`src/rtl/mem_stage_pkg.sv`:
```
// mem_stage_pkg: shared types and defaults for the MEM-stage controller.
//   state_e        : bus FSM states (IDLE, BUSY)
//   DATA_W_DEF     : default data/address width
//   REG_W_DEF      : default destination register index width
//   ACK_TIMEOUT_DEF: default BUSY cycles allowed before abort
//   cnt_width()    : width of the BUSY-cycle timeout counter
package mem_stage_pkg;

  typedef enum logic [0:0] {
    IDLE = 1'b0,
    BUSY = 1'b1
  } state_e;

  localparam int DATA_W_DEF      = 32;
  localparam int REG_W_DEF       = 5;
  localparam int ACK_TIMEOUT_DEF = 16;

  // The counter only has to reach ACK_TIMEOUT-1.
  function automatic int cnt_width(input int timeout);
    return $clog2(timeout);
  endfunction

endpackage

```
`src/rtl/mem_wb_reg.sv`:
```
// mem_wb_reg: MEM/WB pipeline register.
//   clk, rst_n      : clock, synchronous active-low reset
//   load            : 1 = capture the *_d inputs, 0 = insert a bubble
//   *_d             : next-entry controls and data
//   *_q             : registered MEM/WB entry
// A bubble clears only the write-back controls; data fields hold their value.
module mem_wb_reg
  import mem_stage_pkg::*;
#(
  parameter int DATA_W = DATA_W_DEF,
  parameter int REG_W  = REG_W_DEF
) (
  input  logic              clk,
  input  logic              rst_n,
  input  logic              load,
  input  logic              reg_write_d,
  input  logic              mem_to_reg_d,
  input  logic [DATA_W-1:0] read_data_d,
  input  logic [DATA_W-1:0] alu_d,
  input  logic [REG_W-1:0]  dest_d,
  output logic              reg_write_q,
  output logic              mem_to_reg_q,
  output logic [DATA_W-1:0] read_data_q,
  output logic [DATA_W-1:0] alu_q,
  output logic [REG_W-1:0]  dest_q
);

  // MEM/WB entry: load a new entry or bubble the controls
  always_ff @(posedge clk) begin
    if (!rst_n) begin
      reg_write_q  <= 1'b0;
      mem_to_reg_q <= 1'b0;
      read_data_q  <= '0;
      alu_q        <= '0;
      dest_q       <= '0;
    end else if (load) begin
      reg_write_q  <= reg_write_d;
      mem_to_reg_q <= mem_to_reg_d;
      read_data_q  <= read_data_d;
      alu_q        <= alu_d;
      dest_q       <= dest_d;
    end else begin
      reg_write_q  <= 1'b0;
      mem_to_reg_q <= 1'b0;
    end
  end

endmodule

```
`src/rtl/mem_stage_ctrl.sv`:
```
// mem_stage_ctrl: MEM-stage controller behind the EX/MEM register.
//   Inputs : EX/MEM controls (BranchIN, MemReadIN, MemtoRegIN, MemWriteIN,
//            RegWriteIN, zeroIN), ALUsaltoIN, ALU_IN, readData2IN, DestinoIN,
//            memory bus mem_ack_i / mem_rdata_i.
//   Outputs: pcsrc_o / branch_target_o (branch resolve), stall_o (pipeline
//            freeze), mem_req_o / mem_we_o / mem_addr_o / mem_wdata_o (bus),
//            bus_err_o (timeout pulse), align_err_o (misalignment pulse),
//            MEM/WB entry RegWriteOUT, MemtoRegOUT, readDataOUT, ALU_OUT,
//            DestinoOUT.
// Optional feature macro: MEM_ALIGN_CHECK_EN. When defined, a misaligned
// access is rejected (no request, no stall, align_err_o pulse). When
// undefined, align_err_o is 0 and the address low bits are forced to 00.
module mem_stage_ctrl
  import mem_stage_pkg::*;
#(
  parameter int DATA_W      = DATA_W_DEF,
  parameter int REG_W       = REG_W_DEF,
  parameter int ACK_TIMEOUT = ACK_TIMEOUT_DEF
) (
  input  logic              clk,
  input  logic              rst_n,
  input  logic              BranchIN,
  input  logic              MemReadIN,
  input  logic              MemtoRegIN,
  input  logic              MemWriteIN,
  input  logic              RegWriteIN,
  input  logic              zeroIN,
  input  logic [DATA_W-1:0] ALUsaltoIN,
  input  logic [DATA_W-1:0] ALU_IN,
  input  logic [DATA_W-1:0] readData2IN,
  input  logic [REG_W-1:0]  DestinoIN,
  output logic              pcsrc_o,
  output logic [DATA_W-1:0] branch_target_o,
  output logic              stall_o,
  output logic              mem_req_o,
  output logic              mem_we_o,
  output logic [DATA_W-1:0] mem_addr_o,
  output logic [DATA_W-1:0] mem_wdata_o,
  input  logic              mem_ack_i,
  input  logic [DATA_W-1:0] mem_rdata_i,
  output logic              bus_err_o,
  output logic              align_err_o,
  output logic              RegWriteOUT,
  output logic              MemtoRegOUT,
  output logic [DATA_W-1:0] readDataOUT,
  output logic [DATA_W-1:0] ALU_OUT,
  output logic [REG_W-1:0]  DestinoOUT
);

  localparam int              CNT_W    = cnt_width(ACK_TIMEOUT);
  localparam logic [CNT_W-1:0] CNT_LAST = CNT_W'(ACK_TIMEOUT - 1);

  state_e             state_r;
  logic [CNT_W-1:0]   cnt_r;
  logic               req_r;
  logic               we_r;
  logic [DATA_W-1:0]  addr_r;
  logic [DATA_W-1:0]  wdata_r;
  logic               bus_err_r;

  logic               access_s;
  logic               misalign_s;
  logic               issue_s;
  logic               ack_s;
  logic               timeout_s;
  logic               align_fault_s;
  logic               stall_s;
  logic               load_s;
  logic [DATA_W-1:0]  issue_addr_s;

  // Access decode, stall and MEM/WB load qualification
  always_comb begin
    access_s = MemReadIN | MemWriteIN;
`ifdef MEM_ALIGN_CHECK_EN
    misalign_s   = access_s & (ALU_IN[1:0] != 2'b00);
    issue_addr_s = ALU_IN;
`else
    misalign_s   = 1'b0;
    issue_addr_s = {ALU_IN[DATA_W-1:2], 2'b00};
`endif
    issue_s       = (state_r == IDLE) & access_s & ~misalign_s;
    align_fault_s = (state_r == IDLE) & misalign_s;
    ack_s         = (state_r == BUSY) & mem_ack_i;
    // Ack on the terminal count wins over the abort.
    timeout_s     = (state_r == BUSY) & ~mem_ack_i & (cnt_r == CNT_LAST);
    stall_s       = issue_s | ((state_r == BUSY) & ~mem_ack_i & ~timeout_s);
    // Timeout and alignment faults must not retire the instruction.
    load_s        = ~stall_s & ~timeout_s & ~align_fault_s;
  end

  // Bus FSM: issue, wait for ack or timeout, report abort
  always_ff @(posedge clk) begin
    if (!rst_n) begin
      state_r   <= IDLE;
      cnt_r     <= '0;
      req_r     <= 1'b0;
      we_r      <= 1'b0;
      addr_r    <= '0;
      wdata_r   <= '0;
      bus_err_r <= 1'b0;
    end else begin
      bus_err_r <= timeout_s;
      case (state_r)
        IDLE: begin
          if (issue_s) begin
            addr_r  <= issue_addr_s;
            wdata_r <= readData2IN;
            we_r    <= MemWriteIN;
            req_r   <= 1'b1;
            cnt_r   <= '0;
            state_r <= BUSY;
          end else begin
            req_r   <= 1'b0;
            state_r <= IDLE;
          end
        end
        BUSY: begin
          if (ack_s || timeout_s) begin
            req_r   <= 1'b0;
            state_r <= IDLE;
          end else begin
            cnt_r   <= cnt_r + CNT_W'(1);
            state_r <= BUSY;
          end
        end
        default: begin
          req_r   <= 1'b0;
          state_r <= IDLE;
        end
      endcase
    end
  end

`ifdef MEM_ALIGN_CHECK_EN
  logic align_err_r;

  // One-cycle misalignment pulse
  always_ff @(posedge clk) begin
    if (!rst_n) begin
      align_err_r <= 1'b0;
    end else begin
      align_err_r <= align_fault_s;
    end
  end

  assign align_err_o = align_err_r;
`else
  assign align_err_o = 1'b0;
`endif

  assign stall_o         = stall_s;
  assign pcsrc_o         = BranchIN & zeroIN & ~stall_s;
  assign branch_target_o = ALUsaltoIN;
  assign mem_req_o       = req_r;
  assign mem_we_o        = we_r;
  assign mem_addr_o      = addr_r;
  assign mem_wdata_o     = wdata_r;
  assign bus_err_o       = bus_err_r;

  mem_wb_reg #(
    .DATA_W (DATA_W),
    .REG_W  (REG_W)
  ) u_mem_wb (
    .clk          (clk),
    .rst_n        (rst_n),
    .load         (load_s),
    .reg_write_d  (RegWriteIN),
    .mem_to_reg_d (MemtoRegIN),
    .read_data_d  (mem_rdata_i),
    .alu_d        (ALU_IN),
    .dest_d       (DestinoIN),
    .reg_write_q  (RegWriteOUT),
    .mem_to_reg_q (MemtoRegOUT),
    .read_data_q  (readDataOUT),
    .alu_q        (ALU_OUT),
    .dest_q       (DestinoOUT)
  );

endmodule

```
`config.mk`:
```
export PLATFORM = asap7
export DESIGN_NAME = mem_stage_ctrl
export DESIGN_NICKNAME = d
export VERILOG_FILES = /design/src/rtl/mem_stage_pkg.sv /design/src/rtl/mem_wb_reg.sv /design/src/rtl/mem_stage_ctrl.sv
export SDC_FILE = /design/constraint.sdc
export NUM_CORES = 1
export LEC_CHECK = 0
export BUFFER_PORTS_ARGS = -buffer_cell BUFx3_ASAP7_75t_R
export CAP_MARGIN = 10
export CORE_UTILIZATION = 25
export CORNER = BC
export DETAILED_ROUTE_END_ITERATION = 8
export PLACE_DENSITY = 0.47
export SYNTH_ARGS = -nofsm -noshare
export SYNTH_HDL_FRONTEND = slang
export SYNTH_SLANG_ARGS = --single-unit
```
`constraint.sdc`:
```
# times in ps, capacitances in fF
create_clock -name clk -period 400 [get_ports clk]
set_input_delay 20 -clock clk [delete_from_list [all_inputs] [get_ports clk]]
set_output_delay 20 -clock clk [all_outputs]
set_load 2 [all_outputs]
```
Word level (Yosys, flattened, before mapping)

Cells that the tools add are included.

Add/sub/neg operators: 1
Equal/unequal tests: 4
Multiplexer cells: 8
Bitwise logic cells: 14
Reduce and logical (&&, ||, !) cells: 4

Operator list:

| operator              | count |
|---|---|
| $and A1 B1 Y1         | 8 |
| $mux W4               | 2 |
| $pmux W4 S2           | 1 |
| $reduce_and A2 Y1     | 3 |
| $add A4 B1 Y4 const B | 1 |
| $eq A4 B4 Y1 const B  | 1 |
| $ne A2 B2 Y1 const B  | 2 |
| $not A1 Y1            | 4 |
| $pmux W1 S2           | 2 |
| $mux W1               | 3 |
| $ne A2 B1 Y1 const B  | 1 |
| $or A1 B1 Y1          | 2 |
| $logic_or A1 B1 Y1    | 1 |

Bits in registers: 141
Bits of input ports: 142
Output and inout port bits: 173
Word-level logic and storage cells: 43

Longest topological paths before layout

Gate-level depths: netlist (run 1).

Depth in word-level cells: 9
Mapped depth: 6
Gate-level depth less buffers: 4

By module

Synthesis (run 1) repeated with hierarchy kept, for this count alone.

Cells, all modules: 723
Area, all modules: 89.244 µm²

Modules (own cells, without submodules):

| module         | instances | cells an instance | area an instance (µm²) | sequential area each (µm²) |
|---|---|---|---|---|
| mem_wb_reg     | 1         | 374               | 45.694                 | 20.704 |
| mem_stage_ctrl | 1         | 349               | 43.550                 | 20.412 |

Worst setup path before layout (run 1)

Ideal clock, no wire load.

Path type: reg-to-reg
From: reg state_r
To: reg u_mem_wb.read_data_q[22]
Library setup time: 15.2 ps
Arrival: 157.0 ps
Required time: 384.8 ps
Setup slack: 227.8 ps
Cell stages (with the launch flop): 7
Buffers on the path: 2
Period minus slack after synthesis: 172.2 ps
Cell sequence: DFFHQNx1 > INVx2 > OR3x1 > BUFx3 > NAND2x2 > BUFx3 > OA211x2

Cells in the longest elaborated chain, start to end: 7
Elaborated cells between the ends (all ways): 9
Classes of those cells: 9 x bitwise

Ends and longest elaborated chain:

| what                   | line                                       | source |
|---|---|---|
| from (decl)            | mem_stage_ctrl.sv:53                       | `state_e state_r;` |
| from (signal assigned) | mem_stage_ctrl.sv:94                       | `state_r <= IDLE;` |
| from (signal assigned) | mem_stage_ctrl.sv:111                      | `state_r <= BUSY;` |
| from (signal assigned) | mem_stage_ctrl.sv:114                      | `state_r <= IDLE;` |
| $and A1 B1 Y1          | mem_stage_ctrl.sv:85, mem_stage_ctrl.sv:86 |  |
| $and A1 B1 Y1          | mem_stage_ctrl.sv:85                       | `timeout_s = (state_r == BUSY) & ~mem_ack_i & (cnt_r == CNT_LAST);` |
| $not A1 Y1             | mem_stage_ctrl.sv:86, mem_stage_ctrl.sv:88 |  |
| $and A1 B1 Y1          | mem_stage_ctrl.sv:86                       | `stall_s = issue_s \| ((state_r == BUSY) & ~mem_ack_i & ~timeout_s);` |
| $or A1 B1 Y1           | mem_stage_ctrl.sv:86                       |  |
| $not A1 Y1             | mem_stage_ctrl.sv:88                       | `load_s = ~stall_s & ~timeout_s & ~align_fault_s;` |
| $and A1 B1 Y1 (*)      | mem_stage_ctrl.sv:88                       |  |
| to (signal assigned)   | mem_wb_reg.sv:39                           | `read_data_q <= read_data_d;` |
| to (decl)              | mem_wb_reg.sv:23                           | `output logic [DATA_W-1:0] read_data_q,` |

Mark *: on every way between the ends. The rest lies on a longest branch, timed or not.
A chain may end at the register's enable or synchronous reset.

Worst setup path after layout (run 1)

From: reg state_r
To: out pcsrc_o

Cells in the longest elaborated chain, start to end: 7
Elaborated cells between the ends (all ways): 9
Classes of those cells: 9 x bitwise

Ends and longest elaborated chain:

| what              | line                                       | source |
|---|---|---|
| $and A1 B1 Y1     | mem_stage_ctrl.sv:85, mem_stage_ctrl.sv:86 |  |
| $and A1 B1 Y1     | mem_stage_ctrl.sv:85                       |  |
| $not A1 Y1        | mem_stage_ctrl.sv:86                       |  |
| $and A1 B1 Y1     | mem_stage_ctrl.sv:86                       |  |
| $or A1 B1 Y1 (*)  | mem_stage_ctrl.sv:86                       |  |
| $not A1 Y1 (*)    | mem_stage_ctrl.sv:152                      | `assign pcsrc_o = BranchIN & zeroIN & ~stall_s;` |
| $and A1 B1 Y1 (*) | mem_stage_ctrl.sv:152                      |  |
| to (decl)         | mem_stage_ctrl.sv:32                       | `output logic pcsrc_o,` |

Marks and branches as above.

==> results.tsv, run 1 <==
stage	metric	value	unit
status	status	completed	
drt	Via Count	7088	
setup_path	Startpoint Class	register	
final_layout	layout cell share with drive strength beyond 1	0.635	
run	max_cap viols	0	
timing	Worst Tran Pin Value	148	ps
die	Ports	315	
yosys	post-synth cell types	23	
die	die area	413	um^2
global_route	largest net degree at the start of global routing	119	
yosys	synthesized area	83.9	um^2
placement	IO buf count	247	
global_route	first-pass GRT wire length	3.59	mm
setup_path	critical path fanouts, max	43	
drt	post-route antenna net violation count	0	
timing	Setup TNS	0	ps
global_route	vias in the first global route	6834	
drt	drt wl/cell	2.05	um
die	row count	67	
power_and_ir_drop	P_leak	79.7	nW
clock_tree	Setup Buffers After CTS	0	
global_route	GRT Total Usage	0.0696	
timing	Final WS setup	124	ps
clock_tree	Root Buffer	BUFx4	
clock_tree	post-CTS sizing	0	
timing	Final Hold Fails	0	
drt	DR vias/cell	6.07	
die	Initial Util	0.254	
setup_path	crit-path leading delay family	compound AO/OA/AOI/OAI gates	
drt	Routed WL	2.39	mm
setup_path	Crit path buffers/inverters	1	
timing	Max-slew headroom	0.539	
timing	final slew viol count	0	
power_and_ir_drop	Power Density	13700	nW/um^2
yosys	average size of a mapped cell	0.126	um^2
die	core area	330	um^2
clock_tree	clock-pin slew on the worst setup and hold paths	16	ps
clock_tree	clk sinks	141	
placement	gpl congestion	0.533	
yosys	Synth Register Bits	141	
setup_path	CP max stage cell	OA21x2	
die	die width	20.3	um
setup_path	crit-path max cell delay	58	ps
drt	TritonRoute pass-1 iters	3	
die	Vert. Die Dim	20.3	um
clock_tree	CTS HTree Levels	4	
timing	final worst path period share	0.689	
placement	HPWL after detailed placement	1.53	mm
final_layout	final net count	1162	
clock_tree	Clock Latency Late Sink	64	ps
final_layout	area grow syn2layout	47.0	%
final_layout	Finished Core Util	0.374	
timing	Max Fclk	3.63	GHz
timing	final setup vio count	0	
clock_tree	Max clock buf depth	2	
timing	min Tclk post-route	276	ps
final_layout	commonest non-fill, non-tap cell in the layout	BUFx3	
drt	drt initial violations	82	
final_layout	ANT cells	0	
yosys	Synth top area share	0.490	
final_layout	most frequent cells in the layout	BUFx3 (252), BUFx2 (165), INVx1 (143)	
setup_path	Arr. time, crit path	256	ps
setup_path	Critical Path RT	380	ps
clock_tree	CTS tree	built	
global_route	GRT overflow	0	
hold_path	worst min path class	primary input to register	
final_layout	Final Cell Area	123	um^2
yosys	Yosys warning count	1	
yosys	largest area contributor in the netlist	DFFHQNx1	
yosys	sequential-to-total area share from yosys stat	0.490	
power_and_ir_drop	Peak supply drop	3930	uV
clock_tree	CTS Hold Bufs	158	
setup_path	Setup CP Type	register to primary output	
setup_path	Worst Setup End Kind	primary output	
clock_tree	TritonCTS Buffers	17	
placement	DP Worst Slack	155	ps
yosys	cells after synthesis	665	
timing	Layout Skew	5.12	ps
placement	placed cell area	104	um^2
yosys	Synth area leaders	DFFHQNx1 (49%), OA211x2 (18%), INVx1 (7.5%)	
setup_path	worst path cell trace	OA21x2, AOI21x1, AND3x1, BUFx3	
timing	RSZ-0062 raised after global routing	false	
drt	DRC viols	0	
## tightest hold or removal path: stages
cell,delay [ps]
BUFx2,11
BUFx3,11
BUFx2,12
AND3x1,10
BUFx2,12
## cells by family after synthesis
logic type             share of synthesized area
other                                   0.000521
flip-flops                                 0.490
AO/OA/AOI/OAI                              0.269
buffers and inverters                      0.152
AND/OR/NAND/NOR                           0.0884
## cell usage after synthesis
cell / number
OA211x2: 132
BUFx2: 70
BUFx3: 15
AOI221x1: 1
AO21x1: 70
OAI21x1: 2
DFFHQNx1: 141
AND2x2: 3
TIELOx1: 1
OA21x2: 3
AOI21x1: 2
AO32x1: 1
AND3x1: 7
NAND2x2: 1
NAND2x1: 2
AND4x1: 1
NOR2x1: 1
INVx2: 1
INVx1: 143
OR4x1: 1
NAND3x1: 1
OR2x2: 63
OR3x1: 3
## area by class of cell
class / count / area [um^2]
clock buffers: 27 / 6.60
flip-flops and latches: 141 / 41.1
clock inverters: 5 / 0.671
tie cells: 3 / 0.131
repair buffers: 419 / 34.5
well taps: 134 / 3.91
fillers: 1640 / 207
inverters: 144 / 6.31
multi-input cells: 294 / 30.1
## through the flow
step	instances	hold WS (ps)	total power [W]
global placement	969	31.7	0.000953
CTS	1159	0.129	0.00171
finish	1167	3.89	0.00169
detailed placement	969	31.8	0.000953
floorplan	667	20.0	0.000834
global route	1167	0.0526	0.00174
## registers in the layout, indices dropped and copies added, names as in the netlist
signal and count:
mem_addr_o 30, bus_err_o 1, u_mem_wb.alu_q 32, mem_wdata_o 32
u_mem_wb.dest_q 5, state_r 1, cnt_r 4, u_mem_wb.reg_write_q 1
mem_we_o 1, u_mem_wb.read_data_q 32, u_mem_wb.mem_to_reg_q 1, mem_req_o 1
## worst paths after layout
| kind | start | end | slack [ps] | cells past startpoint |
|---|---|---|---|---|
| setup / recovery | state_r | pcsrc_o | 124 | 4 |
| hold / removal | MemtoRegIN | u_mem_wb.mem_to_reg_q | 4 | 5 |
| setup reg to reg | state_r | u_mem_wb.alu_q[31] | 156 | 5 |
| hold reg to reg | cnt_r[3] | bus_err_o | 41 | 2 |
## where the power goes
part           switching [W]  leakage [nW]  total (W)  internal [W]
clock               0.000240          6.85   0.000723      0.000483
sequential         0.0000145          22.7   0.000613      0.000599
combinational       0.000154          50.2   0.000356      0.000202
## per-layer routing
metal  global-route usage  routed length [um]  share of wire
M2                  0.147                 941           0.39
M3                  0.136                1090           0.46
M4                 0.0316                 206          0.086
M5                 0.0270                 150          0.063
M6               0.000611                   0              0
M7                      0                   0              0
No activity file was read; power rests on OpenSTA's default activity.
==> run 2, diff against run 1 <==
Clock period 400 ps to 260 ps, I/O delays scaled along.
==> run 2 against run 1 <==
Wire length is 0.25% lower. Clock skew is 1.7 ps lower. Setup slack got worse by 82 ps. Global-route usage is essentially flat. Power is 43% higher. Sequential power grew 54%. Via count up 2.2%. Critical path type unchanged.
==> results.tsv, run 2 (same netlist as run 1, synthesis figures left out) <==
stage	metric	value	unit	change
power_and_ir_drop	Peak supply drop	5930	uV	+51%
placement	HPWL after detailed placement	1.57	mm	+2.8%
setup_path	Worst Setup SP	state_r		
power_and_ir_drop	Power Density	19200	nW/um^2	+40%
timing	Max-slew headroom	0.691		+0.152
timing	Min Hold Slack	3.50	ps	-0.389 ps
clock_tree	Root Buffer	BUFx4		
drt	Via Count	7245		+2.2%
die	core area	330	um^2	unchanged
setup_path	Critical R2R Launch	state_r		
clock_tree	clk sinks	141		unchanged
clock_tree	clock-pin slew on the worst setup and hold paths	13	ps	-3 ps
timing	final slew viol count	0		unchanged
timing	Final WS setup	42.2	ps	-82.0 ps
run	max_cap viols	0		unchanged
timing	final worst path period share	0.838		
clock_tree	CTS HTree Levels	4		unchanged
power_and_ir_drop	total power	0.00242	W	+43%
global_route	largest net degree at the start of global routing	72		-39%
timing	Max Fclk	4.59	GHz	
setup_path	Setup CP Type	register to primary output		
global_route	GRT Total Usage	0.0692		-0.000466
setup_path	crit path to	pcsrc_o		
clock_tree	Max clock buf depth	2		unchanged
setup_path	flop2flop setup slack	57	ps	-99 ps
clock_tree	Clock Latency Late Sink	62	ps	-2 ps
drt	drt wl/cell	1.95	um	-4.9%
final_layout	final non-filler cell total	1224		+4.9%
die	Initial Util	0.254		unchanged
timing	Layout Skew	3.43	ps	-1.69 ps
drt	TritonRoute pass-1 iters	4		+1
die	die width	20.3	um	unchanged
setup_path	Critical Path RT	247	ps	-133 ps
setup_path	FF-to-FF End	u_mem_wb.alu_q[30]		
hold_path	hold path depth	5		unchanged
drt	drt initial violations	100		+22%
setup_path	critical path fanouts, max	5		-88%
setup_path	Arr. time, crit path	205	ps	-51 ps
global_route	vias in the first global route	6994		+2.3%
setup_path	Startpoint Class	register		
placement	placed cell count	975		+0.62%
timing	final setup vio count	0		unchanged
die	row count	67		unchanged
die	Ports	315		unchanged
final_layout	most frequent cells in the layout	BUFx3 (253), BUFx2 (219), INVx1 (143)		
setup_path	Worst Setup End Kind	primary output		
timing	Final Hold Fails	0		unchanged
drt	DRC viols	0		unchanged
final_layout	ANT cells	0		unchanged
final_layout	commonest non-fill, non-tap cell in the layout	BUFx3		
global_route	GRT overflow	0		unchanged
power_and_ir_drop	P_leak	80.9	nW	+1.4%
clock_tree	TritonCTS Buffers	17		unchanged
final_layout	final net count	1220		+5.0%
status	status	completed		
timing	Worst Tran Pin Value	99.0	ps	-48.6 ps
final_layout	area grow syn2layout	50.2	%	
timing	min Tclk post-route	218	ps	
drt	post-route antenna net violation count	0		unchanged
die	die area	413	um^2	unchanged
drt	Routed WL	2.39	mm	-0.25%
clock_tree	CTS tree	built		
hold_path	worst min path class	primary input to register		
global_route	first-pass GRT wire length	3.59	mm	about the same
placement	DP Worst Slack	61.2	ps	-94.1 ps
die	Vert. Die Dim	20.3	um	unchanged
drt	DR vias/cell	5.92		-2.5%
setup_path	R2R cell count	5		unchanged
timing	RSZ-0062 raised after global routing	false		
final_layout	layout cell share with drive strength beyond 1	0.654		+0.0191
placement	gpl congestion	0.540		+1.3%
timing	Setup TNS	0	ps	unchanged
placement	IO buf count	247		unchanged
==> run 2: worst max-delay path, cell delays in order (launching register included) <==
cell and delay [ps]:
DFFHQNx1 52, OA21x2 22, BUFx2 15, AOI21x1 18
AND3x1 20, BUFx3 14
==> run 2: area by class of cell <==
type | instances | area (um^2)
repair buffers | 477 | 38.9
tie cells | 3 | 0.131
multi-input cells | 294 | 30.1
well taps | 134 | 3.91
clock buffers | 24 | 5.02
fillers | 1664 | 204
clock inverters | 7 | 0.539
flip-flops and latches | 141 | 41.1
inverters | 144 | 6.31
==> run 2: metal layers <==
| metal | routed length (um) | track usage | vias up |
|---|---|---|---|
| M1 | - | - | 2960 |
| M2 | 932 | 0.145 | 3683 |
| M3 | 1080 | 0.133 | 387 |
| M4 | 219 | 0.0318 | 207 |
| M5 | 148 | 0.0288 | 8 |
| M6 | 0 | 0.000611 | 0 |
| M7 | 0 | 0 | - |
==> run 2: where the power goes <==
part / internal [W] / total [W] / switching, W
Sequential: 0.000922 / 0.000944 / 0.0000225
Combinational: 0.000326 / 0.000567 / 0.000241
Clock: 0.000554 / 0.000906 / 0.000353
==> run 2: through the flow <==
step | area [um^2] | util
finish | 126 | 0.382
global route | 126 | 0.382
CTS | 125 | 0.378
detailed placement | 105 | 0.317
global placement | 105 | 0.317
floorplan | 84.0 | -
==> run 2: worst min path at each step <==
stage	from	to	slack [ps]
final	mem_ack_i	bus_err_o	4
after global routing	MemWriteIN	mem_we_o	0.2
after CTS	ALU_IN[25]	u_mem_wb.alu_q[25]	-18
after detailed placement	MemtoRegIN	u_mem_wb.mem_to_reg_q	25
after global placement	MemtoRegIN	u_mem_wb.mem_to_reg_q	25
after floorplan	MemtoRegIN	u_mem_wb.mem_to_reg_q	13
==> run 2: timing repair <==
item | 4_1_cts | 5_1_grt
setup buffers | 0 | 0
endpoints found under the hold margin | 140 | 11
gates resized for setup | 0 | 0
hold buffers | 203 | 15
setup endpoints to repair | 0 | 0
==> run 3, diff against run 2 <==
Clock period 260 ps to 220 ps, I/O delays scaled along.
==> run 3 against run 2 <==
Via count hardly changed. Register-to-register slack got worse by 49 ps. Cell area grew 1.4%. Critical path type is now register to register. Largest power group unchanged.
==> results.tsv, run 3 (same netlist as run 1, synthesis figures left out) <==
stage	metric	value	unit	change
power_and_ir_drop	switching share of total power	0.253		-0.00224
placement	IO buf count	247		unchanged
final_layout	most frequent cells in the layout	BUFx3 (256), BUFx2 (225), INVx1 (143)		
drt	WL M4	210	um	-4.1%
final_layout	multi-input logic area	30.2	um^2	+0.34%
power_and_ir_drop	total power	0.00288	W	+19%
drt	DRC viols	0		unchanged
power_and_ir_drop	Peak supply drop	6050	uV	+2.1%
final_layout	Fill cells	1714		+3.0%
global_route	M4 global-route usage	0.0317		-0.0000950
timing	Final Hold Fails	0		unchanged
final_layout	final net count	1236		+1.3%
clock_tree	clk sinks	141		unchanged
clock_tree	Clock Latency Late Sink	63	ps	about the same
power_and_ir_drop	fraction of power consumed by sequential logic	0.387		-0.004
setup_path	Critical Path RT	273	ps	+26 ps
timing	Layout Skew	3.85	ps	+0.410 ps
clock_tree	Root Buffer	BUFx4		
placement	DP Worst Slack	20.1	ps	-41.2 ps
timing	min Tclk post-route	212	ps	
global_route	vias in the first global route	6897		-1.4%
power_and_ir_drop	Power Density	22500	nW/um^2	+18%
die	die width	20.3	um	unchanged
setup_path	CP max stage cell	OR3x2		
clock_tree	post-CTS sizing	0		unchanged
power_and_ir_drop	switching pwr	0.000728	W	+18%
drt	drt initial violations	142		+42%
global_route	grt M2 use	0.153		+0.00745
setup_path	crit-path max cell delay	44	ps	-7 ps
global_route	GRT overflow	0		unchanged
timing	final setup vio count	0		unchanged
status	status	completed		
clock_tree	CTS HTree Levels	4		unchanged
drt	DR vias/cell	5.84		-1.4%
setup_path	critical path fanouts, max	48		+43
setup_path	Startpoint Class	register		
placement	gpl congestion	0.542		+0.35%
power_and_ir_drop	Clock Power Share	0.376		about the same
placement	HPWL after detailed placement	1.61	mm	+2.7%
timing	Final WS setup	7.92	ps	-34.3 ps
timing	Max-slew headroom	0.707		+0.0160
drt	WL M2	954	um	+2.4%
power_and_ir_drop	Internal	0.00215	W	+19%
global_route	first-pass GRT wire length	3.62	mm	+1.1%
die	die area	413	um^2	unchanged
clock_tree	TritonCTS Buffers	17		unchanged
hold_path	worst min path class	primary input to register		
timing	final slew viol count	0		unchanged
final_layout	commonest non-fill, non-tap cell in the layout	BUFx3		
drt	M3 wire len	1.08	mm	unchanged
final_layout	Reg area	41.1	um^2	unchanged
timing	Worst Tran Pin Value	93.9	ps	-5.13 ps
timing	Setup TNS	0	ps	unchanged
setup_path	Setup CP Type	register to register		
final_layout	ANT cells	0		unchanged
final_layout	area grow syn2layout	52.2	%	
clock_tree	clock-pin slew on the worst setup and hold paths	15	ps	+2 ps
global_route	largest net degree at the start of global routing	49		-32%
drt	TritonRoute pass-1 iters	4		unchanged
die	row count	67		unchanged
final_layout	layout cell share with drive strength beyond 1	0.659		+0.00500
global_route	GRT M3 Usage	0.133		-0.000293
die	Initial Util	0.254		unchanged
setup_path	crit-path leading delay family	simple AND/OR/NAND/NOR gates		
clock_tree	Max clock buf depth	2		unchanged
global_route	GR peak layer	M2		
drt	Routed WL	2.40	mm	+0.71%
clock_tree	CTS tree	built		
die	core area	330	um^2	unchanged
die	Ports	315		unchanged
setup_path	Crit path buffers/inverters	3		+1
run	max_cap viols	0		unchanged
power_and_ir_drop	P_leak	82.6	nW	+2.1%
drt	Via Count	7238		-0.097%
global_route	GRT Total Usage	0.0705		+0.00134
die	Vert. Die Dim	20.3	um	unchanged
timing	final worst path period share	0.964		
drt	drt wl/cell	1.94	um	-0.59%
timing	RSZ-0062 raised after global routing	false		
drt	post-route antenna net violation count	0		unchanged
power_and_ir_drop	combinational share of power	0.237		+0.002
setup_path	Arr. time, crit path	266	ps	+61 ps
timing	Min Hold Slack	3.29	ps	-0.209 ps
final_layout	final non-filler cell total	1240		+1.3%
setup_path	Worst Setup End Kind	register		
setup_path	worst path cell trace	INVx2, OR3x2, NAND2x2, BUFx6f, AND3x1, BUFx2		
timing	Max Fclk	4.72	GHz	
placement	placed cell count	981		+0.62%
## run 3: through the flow
step	cell area (um^2)	util
2_1_floorplan	84.0	-
3_3_place_gp	105	0.319
3_5_place_dp	105	0.319
4_1_cts	126	0.382
5_1_grt	128	0.387
6_report	128	0.387
## run 3: layer usage
layer,share of wire,up-vias
M1,-,2994
M2,0.40,3625
M3,0.45,395
M4,0.087,216
M5,0.064,8
M6,0,0
M7,0,-
## run 3: power by group through the flow
stage / clock, W / sequential, W / combinational (W)
global placement: 0 / 0.00114 / 0.000596
floorplan: 0 / 0.00114 / 0.000375
detailed placement: 0 / 0.00114 / 0.000595
finish: 0.00108 / 0.00111 / 0.000682
global route: 0.00113 / 0.00112 / 0.000718
CTS: 0.00110 / 0.00112 / 0.000682
## run 3: worst paths after layout
| kind | from | endpoint | slack (ps) | depth (start not counted) |
|---|---|---|---|---|
| worst max-delay path | state_r | u_mem_wb.mem_to_reg_q | 8 | 6 |
| worst min-delay path | mem_rdata_i[29] | u_mem_wb.read_data_q[29] | 3 | 5 |
| worst max register to register | state_r | u_mem_wb.mem_to_reg_q | 8 | 6 |
| worst min register to register | cnt_r[3] | bus_err_o | 45 | 2 |
## run 3: area by class of cell
class                      count  share of cell area
timing repair buffer         492               0.316
clock buffer                  24              0.0403
sequential                   141               0.322
clock inverter                 7             0.00399
tap                          134              0.0306
tie                            3             0.00103
multi-input combinational    295               0.237
inverter                     144              0.0494
## run 3: worst min-delay path, delay by kind of cell
family,cells,cell delay (ps)
compound gates,2,34
buf+inv,3,34
## run 3: repair_timing
item                                    4_1_cts  5_1_grt
hold endpoints to repair                    139       15
endpoints found under the setup margin        2        1
hold buffers                                205       20
pin swaps                                     0        1
setup buffers                                 1        1
gates cloned                                  1        0
